$ cat config.mk
export PLATFORM = ihp-sg13g2
export DESIGN_NAME = mod_147_rx_link_status
export DESIGN_NICKNAME = d
export VERILOG_FILES = /design/src/rtl/mod_147_rx_link_status_pkg.sv /design/src/rtl/mod_147_sd_filter.sv /design/src/rtl/mod_147_rx_link_status.sv
export SDC_FILE = /design/constraint.sdc
export NUM_CORES = 1
export LEC_CHECK = 0
export ABC_CLOCK_PERIOD_IN_PS = 1630
export BUFFER_PORTS_ARGS = -buffer_cell sg13g2_buf_2
export CAP_MARGIN = 5
export CELL_PAD_IN_SITES_DETAIL_PLACEMENT = 1
export CELL_PAD_IN_SITES_GLOBAL_PLACEMENT = 1
export CORE_MARGIN = 20
export CORE_UTILIZATION = 40
export CTS_BUF_LIST = sg13g2_buf_8
export DETAILED_ROUTE_END_ITERATION = 10
export PLACE_DENSITY = 0.88
export SLEW_MARGIN = 40
export SYNTH_ARGS = -nofsm -noshare
export SYNTH_HDL_FRONTEND = slang
export SYNTH_SLANG_ARGS = --single-unit
$ cat constraint.sdc
create_clock -name clk -period 1.63 [get_ports clk]
set_clock_uncertainty 0.05 [all_clocks]
set_input_delay 0.326 -clock clk [delete_from_list [all_inputs] [get_ports clk]]
set_output_delay 0.326 -clock clk [all_outputs]
set_load 0.03 [all_outputs]
$ cat src/rtl/mod_147_rx_link_status_pkg.sv
// ---------------------------------------------------------------------------
// mod_147_rx_link_status_pkg
// Shared definitions for the 10BASE-T1S receive link status block:
//   - pcs_status encodings (PCS_OK / PCS_NOT_OK)
//   - code-group sync state encodings (NO_SYNC / SYNC / SYNC_CHECK)
//   - is_invalid_5b(): classifies a received 5B code-group
// ---------------------------------------------------------------------------
package mod_147_rx_link_status_pkg;

  localparam logic PCS_OK     = 1'b0;
  localparam logic PCS_NOT_OK = 1'b1;

  typedef enum logic [1:0] {
    NO_SYNC    = 2'd0,
    SYNC       = 2'd1,
    SYNC_CHECK = 2'd2
  } sync_state_e;

  // The eight code-groups that are never transmitted; the remaining 24 are
  // the 16 data groups plus the I J K T R S Q H control groups.
  function automatic logic is_invalid_5b(input logic [4:0] sym);
    case (sym)
      5'b00001, 5'b00010, 5'b00011, 5'b00101,
      5'b00110, 5'b01000, 5'b01100, 5'b10000: return 1'b1;
      default:                                return 1'b0;
    endcase
  endfunction

endpackage

$ cat src/rtl/mod_147_sd_filter.sv
// ---------------------------------------------------------------------------
// mod_147_sd_filter
// Debounces the raw PMA signal_detect into loc_rcv_status.
// The counter tracks consecutive cycles in which signal_detect disagrees with
// the current output; any agreeing cycle clears it. The output toggles once
// SD_ON_CYC (rising) or SD_OFF_CYC (falling) disagreeing cycles are seen.
// Ports:
//   clk            in  receive clock
//   reset_n        in  async reset, active low
//   pma_reset      in  sync reset, active high
//   signal_detect  in  raw energy detect
//   loc_rcv_status out debounced receiver-qualified flag
// ---------------------------------------------------------------------------
module mod_147_sd_filter #(
  parameter int unsigned SD_ON_CYC  = 16,
  parameter int unsigned SD_OFF_CYC = 32
) (
  input  logic clk,
  input  logic reset_n,
  input  logic pma_reset,
  input  logic signal_detect,
  output logic loc_rcv_status
);

  localparam int unsigned CMAX = (SD_ON_CYC > SD_OFF_CYC) ? SD_ON_CYC : SD_OFF_CYC;
  localparam int unsigned CW   = $clog2(CMAX + 1);

  logic [CW-1:0] r_cnt;
  logic          r_loc;
  logic [CW-1:0] w_cnt_nxt;
  logic          w_loc_nxt;
  logic [CW-1:0] w_thr;

  always_comb begin
    w_thr     = r_loc ? CW'(SD_OFF_CYC) : CW'(SD_ON_CYC);
    w_cnt_nxt = r_cnt;
    w_loc_nxt = r_loc;
    if (signal_detect == r_loc) begin
      w_cnt_nxt = '0;
    end else if (r_cnt >= w_thr - CW'(1)) begin
      // This cycle is the threshold-th disagreeing one: toggle and restart.
      // The counter therefore never exceeds the threshold and cannot wrap.
      w_loc_nxt = ~r_loc;
      w_cnt_nxt = '0;
    end else begin
      w_cnt_nxt = r_cnt + CW'(1);
    end
  end

  always_ff @(posedge clk or negedge reset_n) begin
    if (!reset_n) begin
      r_cnt <= '0;
      r_loc <= 1'b0;
    end else if (pma_reset) begin
      r_cnt <= '0;
      r_loc <= 1'b0;
    end else begin
      r_cnt <= w_cnt_nxt;
      r_loc <= w_loc_nxt;
    end
  end

  assign loc_rcv_status = r_loc;

endmodule

$ cat src/rtl/mod_147_rx_link_status.sv
// ---------------------------------------------------------------------------
// mod_147_rx_link_status
// Receive-side status generator for the 10BASE-T1S link monitor.
//   pcs_status     : code-group sync quality (OK=0 / NOT_OK=1), registered
//   loc_rcv_status : debounced signal detect (from mod_147_sd_filter)
// Ports:
//   clk, reset_n (async, active low), pma_reset (sync, active high)
//   signal_detect        raw PMA energy detect
//   rx_sym_valid/rx_sym  one-cycle strobe with a received 5B code-group
//   pcs_status, loc_rcv_status, sync_state (NO_SYNC/SYNC/SYNC_CHECK),
//   bad_cnt (invalid symbols in the current check window, debug)
// ---------------------------------------------------------------------------
module mod_147_rx_link_status
  import mod_147_rx_link_status_pkg::*;
#(
  parameter int unsigned GOOD_LOCK  = 8,
  parameter int unsigned BAD_LIMIT  = 4,
  parameter int unsigned CHK_WIN    = 64,
  parameter int unsigned SD_ON_CYC  = 16,
  parameter int unsigned SD_OFF_CYC = 32
) (
  input  logic       clk,
  input  logic       reset_n,
  input  logic       pma_reset,
  input  logic       signal_detect,
  input  logic       rx_sym_valid,
  input  logic [4:0] rx_sym,
  output logic       pcs_status,
  output logic       loc_rcv_status,
  output logic [1:0] sync_state,
  output logic [7:0] bad_cnt
);

  localparam logic [7:0] GOOD_LOCK_C = 8'(GOOD_LOCK);
  localparam logic [7:0] BAD_LIMIT_C = 8'(BAD_LIMIT);
  localparam logic [9:0] CHK_WIN_C   = 10'(CHK_WIN);

  sync_state_e r_state, w_state_nxt;
  logic [7:0]  r_good, w_good_nxt;
  logic [7:0]  r_bad, w_bad_nxt;
  logic [9:0]  r_win, w_win_nxt;
  logic        r_pcs;
  logic        w_loc;
  logic        w_sym_bad;
  logic [7:0]  w_bad_inc;
  logic [9:0]  w_win_inc;

  mod_147_sd_filter #(
    .SD_ON_CYC  (SD_ON_CYC),
    .SD_OFF_CYC (SD_OFF_CYC)
  ) u_sd_filter (
    .clk            (clk),
    .reset_n        (reset_n),
    .pma_reset      (pma_reset),
    .signal_detect  (signal_detect),
    .loc_rcv_status (w_loc)
  );

  always_comb begin
    w_state_nxt = r_state;
    w_good_nxt  = r_good;
    w_bad_nxt   = r_bad;
    w_win_nxt   = r_win;
    w_sym_bad   = is_invalid_5b(rx_sym);
    w_bad_inc   = r_bad + 8'(w_sym_bad);
    w_win_inc   = r_win + 10'd1;

    if (!w_loc) begin
      w_state_nxt = NO_SYNC;
      w_good_nxt  = '0;
      w_bad_nxt   = '0;
      w_win_nxt   = '0;
    end else if (rx_sym_valid) begin
      case (r_state)
        NO_SYNC: begin
          if (w_sym_bad) begin
            w_good_nxt = '0;
          end else if (r_good + 8'd1 >= GOOD_LOCK_C) begin
            w_state_nxt = SYNC;
            w_good_nxt  = '0;
          end else begin
            w_good_nxt = r_good + 8'd1;
          end
        end
        SYNC: begin
          if (w_sym_bad) begin
            if (BAD_LIMIT_C <= 8'd1) begin
              w_state_nxt = NO_SYNC;
            end else begin
              w_state_nxt = SYNC_CHECK;
              w_bad_nxt   = 8'd1;
              w_win_nxt   = 10'd1;
            end
          end
        end
        SYNC_CHECK: begin
          // Error limit is tested before window expiry so a limit-reaching
          // error on the last window symbol still drops sync.
          if (w_bad_inc >= BAD_LIMIT_C) begin
            w_state_nxt = NO_SYNC;
            w_bad_nxt   = '0;
            w_win_nxt   = '0;
          end else if (w_win_inc >= CHK_WIN_C) begin
            w_state_nxt = SYNC;
            w_bad_nxt   = '0;
            w_win_nxt   = '0;
          end else begin
            w_bad_nxt = w_bad_inc;
            w_win_nxt = w_win_inc;
          end
        end
        default: begin
          w_state_nxt = NO_SYNC;
          w_good_nxt  = '0;
          w_bad_nxt   = '0;
          w_win_nxt   = '0;
        end
      endcase
    end
  end

  always_ff @(posedge clk or negedge reset_n) begin
    if (!reset_n) begin
      r_state <= NO_SYNC;
      r_good  <= '0;
      r_bad   <= '0;
      r_win   <= '0;
      r_pcs   <= PCS_NOT_OK;
    end else if (pma_reset) begin
      r_state <= NO_SYNC;
      r_good  <= '0;
      r_bad   <= '0;
      r_win   <= '0;
      r_pcs   <= PCS_NOT_OK;
    end else begin
      r_state <= w_state_nxt;
      r_good  <= w_good_nxt;
      r_bad   <= w_bad_nxt;
      r_win   <= w_win_nxt;
      r_pcs   <= (w_state_nxt == NO_SYNC) ? PCS_NOT_OK : PCS_OK;
    end
  end

  // The FSM only sees loc_rcv_status after it is registered in the filter,
  // so the forced-NO_SYNC view is applied on the outputs as well; this makes
  // sync_state/pcs_status/bad_cnt change in the same cycle loc_rcv_status falls.
  assign loc_rcv_status = w_loc;
  assign sync_state     = w_loc ? r_state : NO_SYNC;
  assign pcs_status     = r_pcs | ~w_loc;
  assign bad_cnt        = w_loc ? r_bad : '0;

endmodule

==> results of run 1 <==
## layer usage
| metal | track usage (%) | wire (µm) | up-vias |
|---|---|---|---|
| Metal1 | - | - | 526 |
| Metal2 | 14.89 | 2605 | 483 |
| Metal3 | 7.155 | 1681 | 12 |
| Metal4 | 0 | 36 | 0 |
| Metal5 | 0 | 0 | - |
## final cells by class
type                    count  area share, %
clock buffers               5          5.054
multi-input cells          99          41.52
tie cells                   6          1.866
repair buffers             18          6.765
inverters                  12          2.799
flip-flops and latches     20          41.99
## cells in the mapped netlist, drive strengths merged, types with 2 or more instances
master,number
nor3,6
nand2,12
buf,8
nor2b,5
nand4,3
xor2,2
a21oi,4
nor2,9
nand3,8
or2,2
nand2b,7
dfrbpq,20
a21o,6
inv,12
o21ai,12
a22oi,7
and2,8
## per-stage QoR
| step | hold WS, ns | std cells | worst slack [ns] |
|---|---|---|---|
| detailed placement | 0.2418 | 155 | 0.06645 |
| floorplan | 0.2135 | 145 | 0.3714 |
| finish | 0.2451 | 160 | 0.1898 |
| global placement | 0.2253 | 155 | 0.1462 |
| CTS | 0.2486 | 160 | 0.2055 |
| global route | 0.2722 | 160 | 0.04783 |
## logic make-up (layout without fill, tap and decap cells)
family / Yosys count / in the layout / share of synthesized area (%)
buffers and inverters: 20 / 35 / 6.990
XOR/XNOR: 3 / 3 / 2.071
other: 1 / 6 / 0.3452
flip-flops: 20 / 20 / 46.60
AND/OR/NAND/NOR: 66 / 66 / 28.91
AO/OA/AOI/OAI: 30 / 30 / 15.09
## flip-flops by register name (all words and copies together) (netlist names)
signal	cells
u_sd_filter.r_cnt	5
r_pcs	1
r_good	3
r_win	6
r_bad	2
u_sd_filter.loc_rcv_status	1
r_state	2
## critical path, delay by kind of cell
family	cells	cell delay, ns
AND/OR/NAND/NOR	3	0.56
buffers and inverters	1	0.07
AO/OA/AOI/OAI	3	0.44
## path summary, 6_finish.rpt
| kind | slack (ns) | cells after the start | startpoint | to |
|---|---|---|---|---|
| max | 0.19 | 7 | rx_sym[3] | r_win[3]$_DFFE_PN0P_ |
| min | 0.25 | 2 | r_win[5]$_DFFE_PN0P_ | r_win[5]$_DFFE_PN0P_ |
| max reg2reg | 0.41 | 4 | r_state[1]$_DFF_PN0_ | r_win[3]$_DFFE_PN0P_ |
| min reg2reg | 0.25 | 2 | r_win[5]$_DFFE_PN0P_ | r_win[5]$_DFFE_PN0P_ |
| max in group asynchronous | 0.83 | 2 | reset_n | r_state[1]$_DFF_PN0_ |
| min in group asynchronous | 0.39 | 1 | reset_n | r_win[2]$_DFFE_PN0P_ |
## power by group through the flow
stage | Sequential, mW | Combinational (mW) | Clock [mW]
after floorplan | 0.674 | 0.0249 | 0
after global placement | 0.674 | 0.0385 | 0
after detailed placement | 0.674 | 0.0408 | 0
after CTS | 0.669 | 0.0407 | 0.357
after global routing | 0.668 | 0.0464 | 0.374
final | 0.669 | 0.0419 | 0.352
==> impl_metrics.json, run 1 <==
{
  "fp.dieW_um": 112.5,
  "grt_pass1_vias": 1095,
  "cts_buffer_depth": 2,
  "relSlewSlack_pct": 87.12,
  "cp_common_cell": "o21ai_1",
  "antennaDiodeCount": 0,
  "synth_ff_type": "dfrbpq_1",
  "placed_cell_area_mm2": 0.002215,
  "dieArea_mm2": 0.01266,
  "maxSlewViolCount": 0,
  "cts-htree-levels": 2,
  "final_nets": 172,
  "cp_data_arrival_time_ns": 1.40,
  "die_y_um": 112.5,
  "nFillCells": 362,
  "path_class": "in2reg",
  "numCtsBuffers": 5,
  "multi_input_area_um2": 968.9,
  "start_util_pct": 42.93,
  "p_leak_nw": 153.3,
  "synth_area_mm2": 0.002103,
  "place.gp.congestion": 0.4900,
  "synth_area_per_cell_um2": 15.02,
  "antenna_found_initial": 0,
  "synth_area_leaders": "dfrbpq_1 47%, o21ai_1 5.2%, nand2_1 4.1%",
  "layout_commonest_cell": "dfrbpq_1",
  "portBuffers": 15,
  "seqCellArea_um2": 979.8,
  "routed_wl_mm": 4.324,
  "dpl.hpwl_mm": 3.453,
  "cap_violations": 0,
  "cts_sinks": 20,
  "fp-row-count": 18,
  "switchingPower_mw": 0.1565,
  "crit_chain": "buf_2 -> nor2b_1 -> o21ai_1 -> a221oi_1 -> nor3_1 -> nand2_1 -> o21ai_1",
  "hold_buffers": 0,
  "grt_max_degree": 9,
  "cp_slowest_stage_delay_ns": 0.30,
  "worst_pin_slew_ns": 0.3229,
  "drv_fanout": 0,
  "tap-cell-count": 0,
  "outcome": "finished, final reports clean",
  "power_density_mw_per_mm2": 455.3,
  "post-route-util_pct": 47.63,
  "vdd_drop_max_v": 0.002408,
  "drc": 0,
  "grt_use_total_pct": 5.252,
  "slowest_stage": "nor3_1",
  "via_count": 1021,
  "setup_viol": 0,
  "timing.final.crit_share_pct": 88.35,
  "netlist.area_leader.share_pct": 46.60,
  "internal_power_mw": 0.9057,
  "timing.fmax_mhz": 694.4,
  "ys_ff_latch": 20,
  "synth_area_leader_cell": "dfrbpq_1",
  "worst_setup_path_start_kind": "input port",
  "cts_tree": "built",
  "hold_path.class": "reg2reg",
  "rsz0062_at_grt": "no",
  "crit_required_ns": 1.59,
  "ys_seq_area_share_pct": 46.60,
  "grt_pass1_wl_mm": 7.128,
  "layout_common_cells": "20 x dfrbpq_1, 15 x buf_2, 12 x nand2_1, 12 x o21ai_1, 12 x inv_1",
  "routedWlPerCell_um": 27.03,
  "synthDistinctLibCells": 30,
  "pwr-share-clk_pct": 33.1,
  "hold_viol": 0,
  "final_area_mm2": 0.002333,
  "routed_via_density": 6.381,
  "switching_share_pct": 14.73,
  "drt_iter0_drc": 59,
  "clockRootBuffer": "buf_8",
  "syn2layout_area_growth_pct": 10.96,
  "io_pins": 22,
  "pwr-share-comb_pct": 3.9,
  "drive_gt1_share_pct": 15.00,
  "ant_nets": 0,
  "power_mw": 1.062,
  "grt-ovfl-total": 0,
  "cts_post_setup_buffers_inserted": 0,
  "cts.clk_slew.worst_paths_ns": 0.03,
  "clock_latency_ns": 0.14,
  "crit_fanout": 4,
  "period_minus_slack_ns": 1.440,
  "worstSetupEndpointType": "flop",
  "ys_warn_count": 1,
  "core-area_mm2": 0.004899,
  "ctsResizeCount": 0,
  "p_seq_share_pct": 62.9,
  "setup_tns_ns": 0,
  "syn_inst": 140,
  "first_pass_iters": 4
}
Power figures use the tool's default switching activity.
==> inputs of run 2 (changes only) <==
--- a/config.mk
+++ b/config.mk
@@ -14,6 +14,7 @@
 export CORE_UTILIZATION = 40
 export CTS_BUF_LIST = sg13g2_buf_8
 export DETAILED_ROUTE_END_ITERATION = 10
+export GPL_TIMING_DRIVEN = 0
 export PLACE_DENSITY = 0.88
 export SLEW_MARGIN = 40
 export SYNTH_ARGS = -nofsm -noshare
==> run 2 against run 1 <==
Against the previous run:
- maximum frequency decreased by 1.2%
- routed wire length barely moved
- count of clock-buffer cells in the layout unchanged
- sequential power is essentially flat
- via count is 2.0% higher
- sequential cell count is the same
- final cell count increased by 5.6%
- non-clock buffer count increased by 9
- global-route usage fell by 0.24 points
- utilization is 1.8 points higher
- largest cell class unchanged
==> impl_metrics.json, run 2 (same netlist as run 1, synthesis figures left out) <==
{
  "drv_fanout": 0,
  "drc": 0,
  "numCtsBuffers": 5,
  "crit_buf_inv": 1,
  "wl_metal2_mm": 2.640,
  "final_nets": 181,
  "grt_max_degree": 9,
  "power_mw": 1.064,
  "path_class": "in2reg",
  "core-area_mm2": 0.004899,
  "maxSlewViolCount": 0,
  "crit_required_ns": 1.58,
  "top_regs": "r_win (6), u_sd_filter.r_cnt (5), r_good (3)",
  "ctsResizeCount": 0,
  "worst_setup_path_start_kind": "input port",
  "fp-row-count": 18,
  "timing.fmax_mhz": 686.1,
  "crit_chain": "buf_2 -> nor2_1 -> or3_2 -> a221oi_1 -> nor3_1 -> nand2_1 -> o21ai_1",
  "rsz0062_at_grt": "no",
  "ff2ff_path_depth": 6,
  "worst_pin_slew_ns": 0.2898,
  "drive_gt1_share_pct": 15.38,
  "cts-htree-levels": 2,
  "vdd_drop_max_v": 0.003062,
  "crit_fanout": 4,
  "via_count": 1041,
  "cts.clk_slew.worst_paths_ns": 0.03,
  "crit_family": "simple AND/OR/NAND/NOR gates",
  "routed_via_density": 6.160,
  "syn2layout_area_growth_pct": 15.19,
  "die_y_um": 112.5,
  "start_util_pct": 42.93,
  "setup_viol": 0,
  "cp.depth": 7,
  "layout_commonest_cell": "dfrbpq_1",
  "setup_tns_ns": 0,
  "grt_pass1_wl_mm": 6.775,
  "holdWs_ns": 0.2402,
  "relSlewSlack_pct": 88.44,
  "hold_buffers": 0,
  "ant_nets": 0,
  "slowest_stage": "nor3_1",
  "antenna_found_initial": 0,
  "cts_sinks": 20,
  "crit_path_start": "rx_sym[0]",
  "dieArea_mm2": 0.01266,
  "clockRootBuffer": "buf_8",
  "largest_reg_flops": 6,
  "routed_wl_mm": 4.320,
  "timing.final.crit_share_pct": 89.42,
  "regMostFlops": "r_win",
  "grt_pass1_vias": 1067,
  "cp_data_arrival_time_ns": 1.41,
  "hold_path.class": "reg2reg",
  "r2r-start": "u_sd_filter.loc_rcv_status$_DFFE_PN0P_",
  "cp_slowest_stage_delay_ns": 0.29,
  "dpl.hpwl_mm": 3.429,
  "cts_post_setup_buffers_inserted": 0,
  "reg2reg_slack_ns": 0.26,
  "min_path_cells": 2,
  "outcome": "finished, final reports clean",
  "dr_wl_metal3_mm": 1.626,
  "power_density_mw_per_mm2": 439.4,
  "worstSetupEndpointType": "flop",
  "hold_viol": 0,
  "period_minus_slack_ns": 1.458,
  "post-route-util_pct": 49.44,
  "grt-ovfl-total": 0,
  "clock_latency_ns": 0.14,
  "place.gp.congestion": 0.4880,
  "wl_metal4_um": 54,
  "cts_tree": "built",
  "first_pass_iters": 4,
  "cts_buffer_depth": 2,
  "fp.dieW_um": 112.5,
  "cap_violations": 0,
  "grt_use_total_pct": 5.012,
  "cp-endpoint": "r_win[2]$_DFFE_PN0P_",
  "p_leak_nw": 147.4,
  "antennaDiodeCount": 0,
  "io_pins": 22,
  "r2r_end": "r_win[2]$_DFFE_PN0P_",
  "portBuffers": 15,
  "layout_common_cells": "20 x dfrbpq_1, 15 x buf_2, 12 x nand2_1, 12 x o21ai_1, 12 x inv_1",
  "drt_iter0_drc": 95,
  "routedWlPerCell_um": 25.56,
  "tap-cell-count": 0
}
## run 2: cell count changes in the layout (fill, tap and decap cells not counted)
cell | before | now
buf_8 | 5 | 6
buf_4 | 0 | 1
buf_1 | 3 | 10
## run 2: final cells by class
cell class	instances	area, µm²
Multi-Input combinational cell	99	968.9
Tie cell	6	43.55
Clock buffer	5	117.9
Fill cell	355	2477
Inverter	12	65.32
Sequential cell	20	979.8
Timing Repair Buffer	19	165.1
Buffer	8	81.65
## run 2: routing by layer
layer   share of wire [%]  GRT usage, %
Metal5                  0             0
Metal4                1.3             0
Metal3                 38         6.809
Metal2                 61         14.24
## run 2: metrics by stage
stage               std cells  worst slack (ns)  area, µm²
floorplan                 145            0.3714       2139
global placement          160            0.1540       2275
detailed placement        164           0.05211       2304
CTS                       169            0.1689       2422
global route              169           0.04186       2422
finish                    169            0.1724       2422
## run 2: power by group
group	internal, mW	switching (mW)
Clock	0.226	0.122
Sequential	0.667	0.00188
Combinational	0.0172	0.0303
## run 2: worst min-delay path by stage
stage	slack, ns	to	start
floorplan	0.21	r_good[2]$_DFFE_PN0P_	r_good[2]$_DFFE_PN0P_
global placement	0.23	r_good[2]$_DFFE_PN0P_	r_good[2]$_DFFE_PN0P_
detailed placement	0.23	r_good[2]$_DFFE_PN0P_	r_good[2]$_DFFE_PN0P_
CTS	0.24	r_good[2]$_DFFE_PN0P_	r_good[2]$_DFFE_PN0P_
global route	0.26	r_good[2]$_DFFE_PN0P_	r_good[2]$_DFFE_PN0P_
finish	0.24	r_good[2]$_DFFE_PN0P_	r_good[2]$_DFFE_PN0P_
## run 2: worst min-delay path: stages (launching register included)
cell,delay [ns]
dfrbpq_1,0.18
inv_1,0.03
a22oi_1,0.04
==> inputs of run 3 (changes only) <==
--- a/config.mk
+++ b/config.mk
@@ -5,6 +5,7 @@
 export SDC_FILE = /design/constraint.sdc
 export NUM_CORES = 1
 export LEC_CHECK = 0
+export ABC_AREA = 1
 export ABC_CLOCK_PERIOD_IN_PS = 1630
 export BUFFER_PORTS_ARGS = -buffer_cell sg13g2_buf_2
 export CAP_MARGIN = 5
@@ -15,7 +16,7 @@
 export CTS_BUF_LIST = sg13g2_buf_8
 export DETAILED_ROUTE_END_ITERATION = 10
 export GPL_TIMING_DRIVEN = 0
-export PLACE_DENSITY = 0.88
+export PLACE_DENSITY = 0.89
 export SLEW_MARGIN = 40
 export SYNTH_ARGS = -nofsm -noshare
 export SYNTH_HDL_FRONTEND = slang
==> run 3 against run 2 <==
Against the previous run:
- clock power grew 1%
- non-clock buffer count down 2
- sequential power up 6.3%
- register-to-register slack better by 0.08 ns
- final cell count increased by 7.1%
- critical path type unchanged
- largest cell class unchanged
==> impl_metrics.json, run 3 <==
{
  "outcome": "finished, final reports clean",
  "synthTopCellsByCount": "30 x nand2_1, 22 x inv_1, 20 x dfrbpq_1, 16 x nor2_1, 9 x a21oi_1",
  "netlist.area_leader.share_pct": 46.63,
  "power_density_mw_per_mm2": 484.6,
  "worstSetupEndpointType": "flop",
  "period_minus_slack_ns": 1.328,
  "worst_pin_slew_ns": 0.2335,
  "setup_tns_ns": 0,
  "fp-row-count": 18,
  "layout_commonest_cell": "nand2_1",
  "synthDistinctLibCells": 26,
  "routedWlPerCell_um": 23.41,
  "switchingPower_mw": 0.2083,
  "ys_warn_count": 1,
  "p_seq_share_pct": 60.8,
  "ys_seq_area_share_pct": 46.63,
  "drt_iter0_drc": 71,
  "grt_use_total_pct": 4.954,
  "ctsResizeCount": 0,
  "regMostFlops": "r_win",
  "holdWs_ns": 0.2161,
  "metal2_usage_pct": 15.05,
  "ff2ff_path_depth": 9,
  "power_mw": 1.170,
  "crit_buf_inv": 3,
  "relSlewSlack_pct": 90.69,
  "via_count": 1020,
  "grt_pass1_wl_mm": 6.717,
  "drv_fanout": 0,
  "final_cells": 181,
  "cp_data_arrival_time_ns": 1.30,
  "cts.clk_slew.worst_paths_ns": 0.03,
  "tap-cell-count": 0,
  "place.gp.congestion": 0.4950,
  "path_class": "in2reg",
  "setup_viol": 0,
  "antenna_found_initial": 0,
  "synth_ff_type": "dfrbpq_1",
  "routed_wl_mm": 4.237,
  "numCtsBuffers": 5,
  "clock_latency_ns": 0.14,
  "dpl.hpwl_mm": 3.436,
  "cts_buffer_depth": 2,
  "rsz0062_at_grt": "no",
  "start_util_pct": 42.89,
  "use_metal4_pct": 0,
  "routed_via_density": 5.635,
  "layout_common_cells": "30 x nand2_1, 22 x inv_1, 20 x dfrbpq_1",
  "ant_nets": 0,
  "slowest_stage": "nand4_1",
  "synth_most_common_cell": "nand2_1",
  "grt-ovfl-total": 0,
  "timing.fmax_mhz": 753.0,
  "vdd_drop_max_v": 0.003467,
  "synth_area_mm2": 0.002101,
  "timing.final.crit_share_pct": 81.47,
  "hold_viol": 0,
  "min_path_cells": 1,
  "ys_ff_latch": 20,
  "pwr-share-clk_pct": 30.1,
  "dieArea_mm2": 0.01265,
  "cts_post_setup_buffers_inserted": 0,
  "syn2layout_area_growth_pct": 14.85,
  "grt_pass1_vias": 1028,
  "synth_area_leaders": "dfrbpq_1 47%, nand2_1 10%, inv_1 5.7%",
  "syn_inst": 153,
  "final_nets": 193,
  "placed_cell_area_mm2": 0.002295,
  "cap_violations": 0,
  "top_regs": "r_win (6), u_sd_filter.r_cnt (5), r_good (3)",
  "clockRootBuffer": "buf_8",
  "grt_max_degree": 9,
  "hold_buffers": 0,
  "cp_slowest_stage_delay_ns": 0.22,
  "maxSlewViolCount": 0,
  "core-area_mm2": 0.004899,
  "cts_tree": "built",
  "io_pins": 22,
  "cts_sinks": 20,
  "drc": 0,
  "crit_required_ns": 1.60,
  "p_leak_nw": 143.5,
  "post-route-util_pct": 49.26,
  "first_pass_iters": 4,
  "busiest_layer": "Metal2",
  "die_y_um": 112.5,
  "dp_cells": 176,
  "switching_share_pct": 17.81,
  "pre_cts_slack_ns": 0.1696,
  "crit_chain": "buf_2 -> nor2_2 -> nand4_1 -> nand3_1 -> nand2_2 -> o21ai_1 -> buf_4 -> inv_8 -> nand2b_2 -> nor2b_2",
  "drive_gt1_share_pct": 18.23,
  "antennaDiodeCount": 0,
  "portBuffers": 15,
  "hold_path.class": "reg2reg",
  "crit_family": "simple AND/OR/NAND/NOR gates",
  "internal_power_mw": 0.9611,
  "cp.depth": 10,
  "fin_ws_ns": 0.3020,
  "pwr-share-comb_pct": 9.2,
  "fp.dieW_um": 112.5,
  "crit_fanout": 7,
  "largest_reg_flops": 6,
  "metal3_usage_pct": 6.001,
  "synth_area_per_cell_um2": 13.73,
  "final_area_mm2": 0.002413,
  "worst_setup_path_start_kind": "input port",
  "cts-htree-levels": 2,
  "synth_area_leader_cell": "dfrbpq_1"
}
[run 3: cell families (layout without fill, tap and decap cells)]
family / count (synthesis) / after routing / synth area share [%]
simple gates: 78 / 78 / 31.26
buf+inv: 30 / 53 / 9.327
flops: 20 / 20 / 46.63
compound gates: 18 / 18 / 8.289
xor+xnor: 6 / 6 / 4.145
other cells: 1 / 6 / 0.3454
[run 3: worst paths after layout]
check / slack, ns / from / end
worst max-delay path: 0.30 / rx_sym[0] / r_win[0]$_DFFE_PN0P_
worst min-delay path: 0.22 / u_sd_filter.r_cnt[0]$_DFF_PN0_ / u_sd_filter.r_cnt[0]$_DFF_PN0_
worst max register to register: 0.34 / r_win[0]$_DFFE_PN0P_ / r_win[5]$_DFFE_PN0P_
worst min register to register: 0.22 / u_sd_filter.r_cnt[0]$_DFF_PN0_ / u_sd_filter.r_cnt[0]$_DFF_PN0_
max in group asynchronous: 0.93 / reset_n / r_win[2]$_DFFE_PN0P_
min in group asynchronous: 0.46 / reset_n / u_sd_filter.r_cnt[3]$_DFF_PN0_
[run 3: power groups by stage]
stage,registers [mW],logic (mW),clock network [mW]
global placement,0.715,0.0931,0
CTS,0.711,0.106,0.358
finish,0.711,0.107,0.352
global route,0.712,0.119,0.379
floorplan,0.714,0.0674,0
detailed placement,0.717,0.105,0
[run 3: final cells by class]
| class | instances | area [µm²] |
|---|---|---|
| inverters | 23 | 137.9 |
| multi-input cells | 102 | 918.1 |
| plain buffers | 7 | 58.06 |
| fillers | 373 | 2486 |
| flip-flops and latches | 20 | 979.8 |
| tie cells | 6 | 43.55 |
| clock buffers | 5 | 117.9 |
| repair buffers | 18 | 157.9 |
[run 3: routing by layer]
layer | wire, µm | vias up
Metal3 | 1487 | 23
Metal2 | 2645 | 456
Metal4 | 104 | 0
Metal5 | 0 | -
Metal1 | - | 541
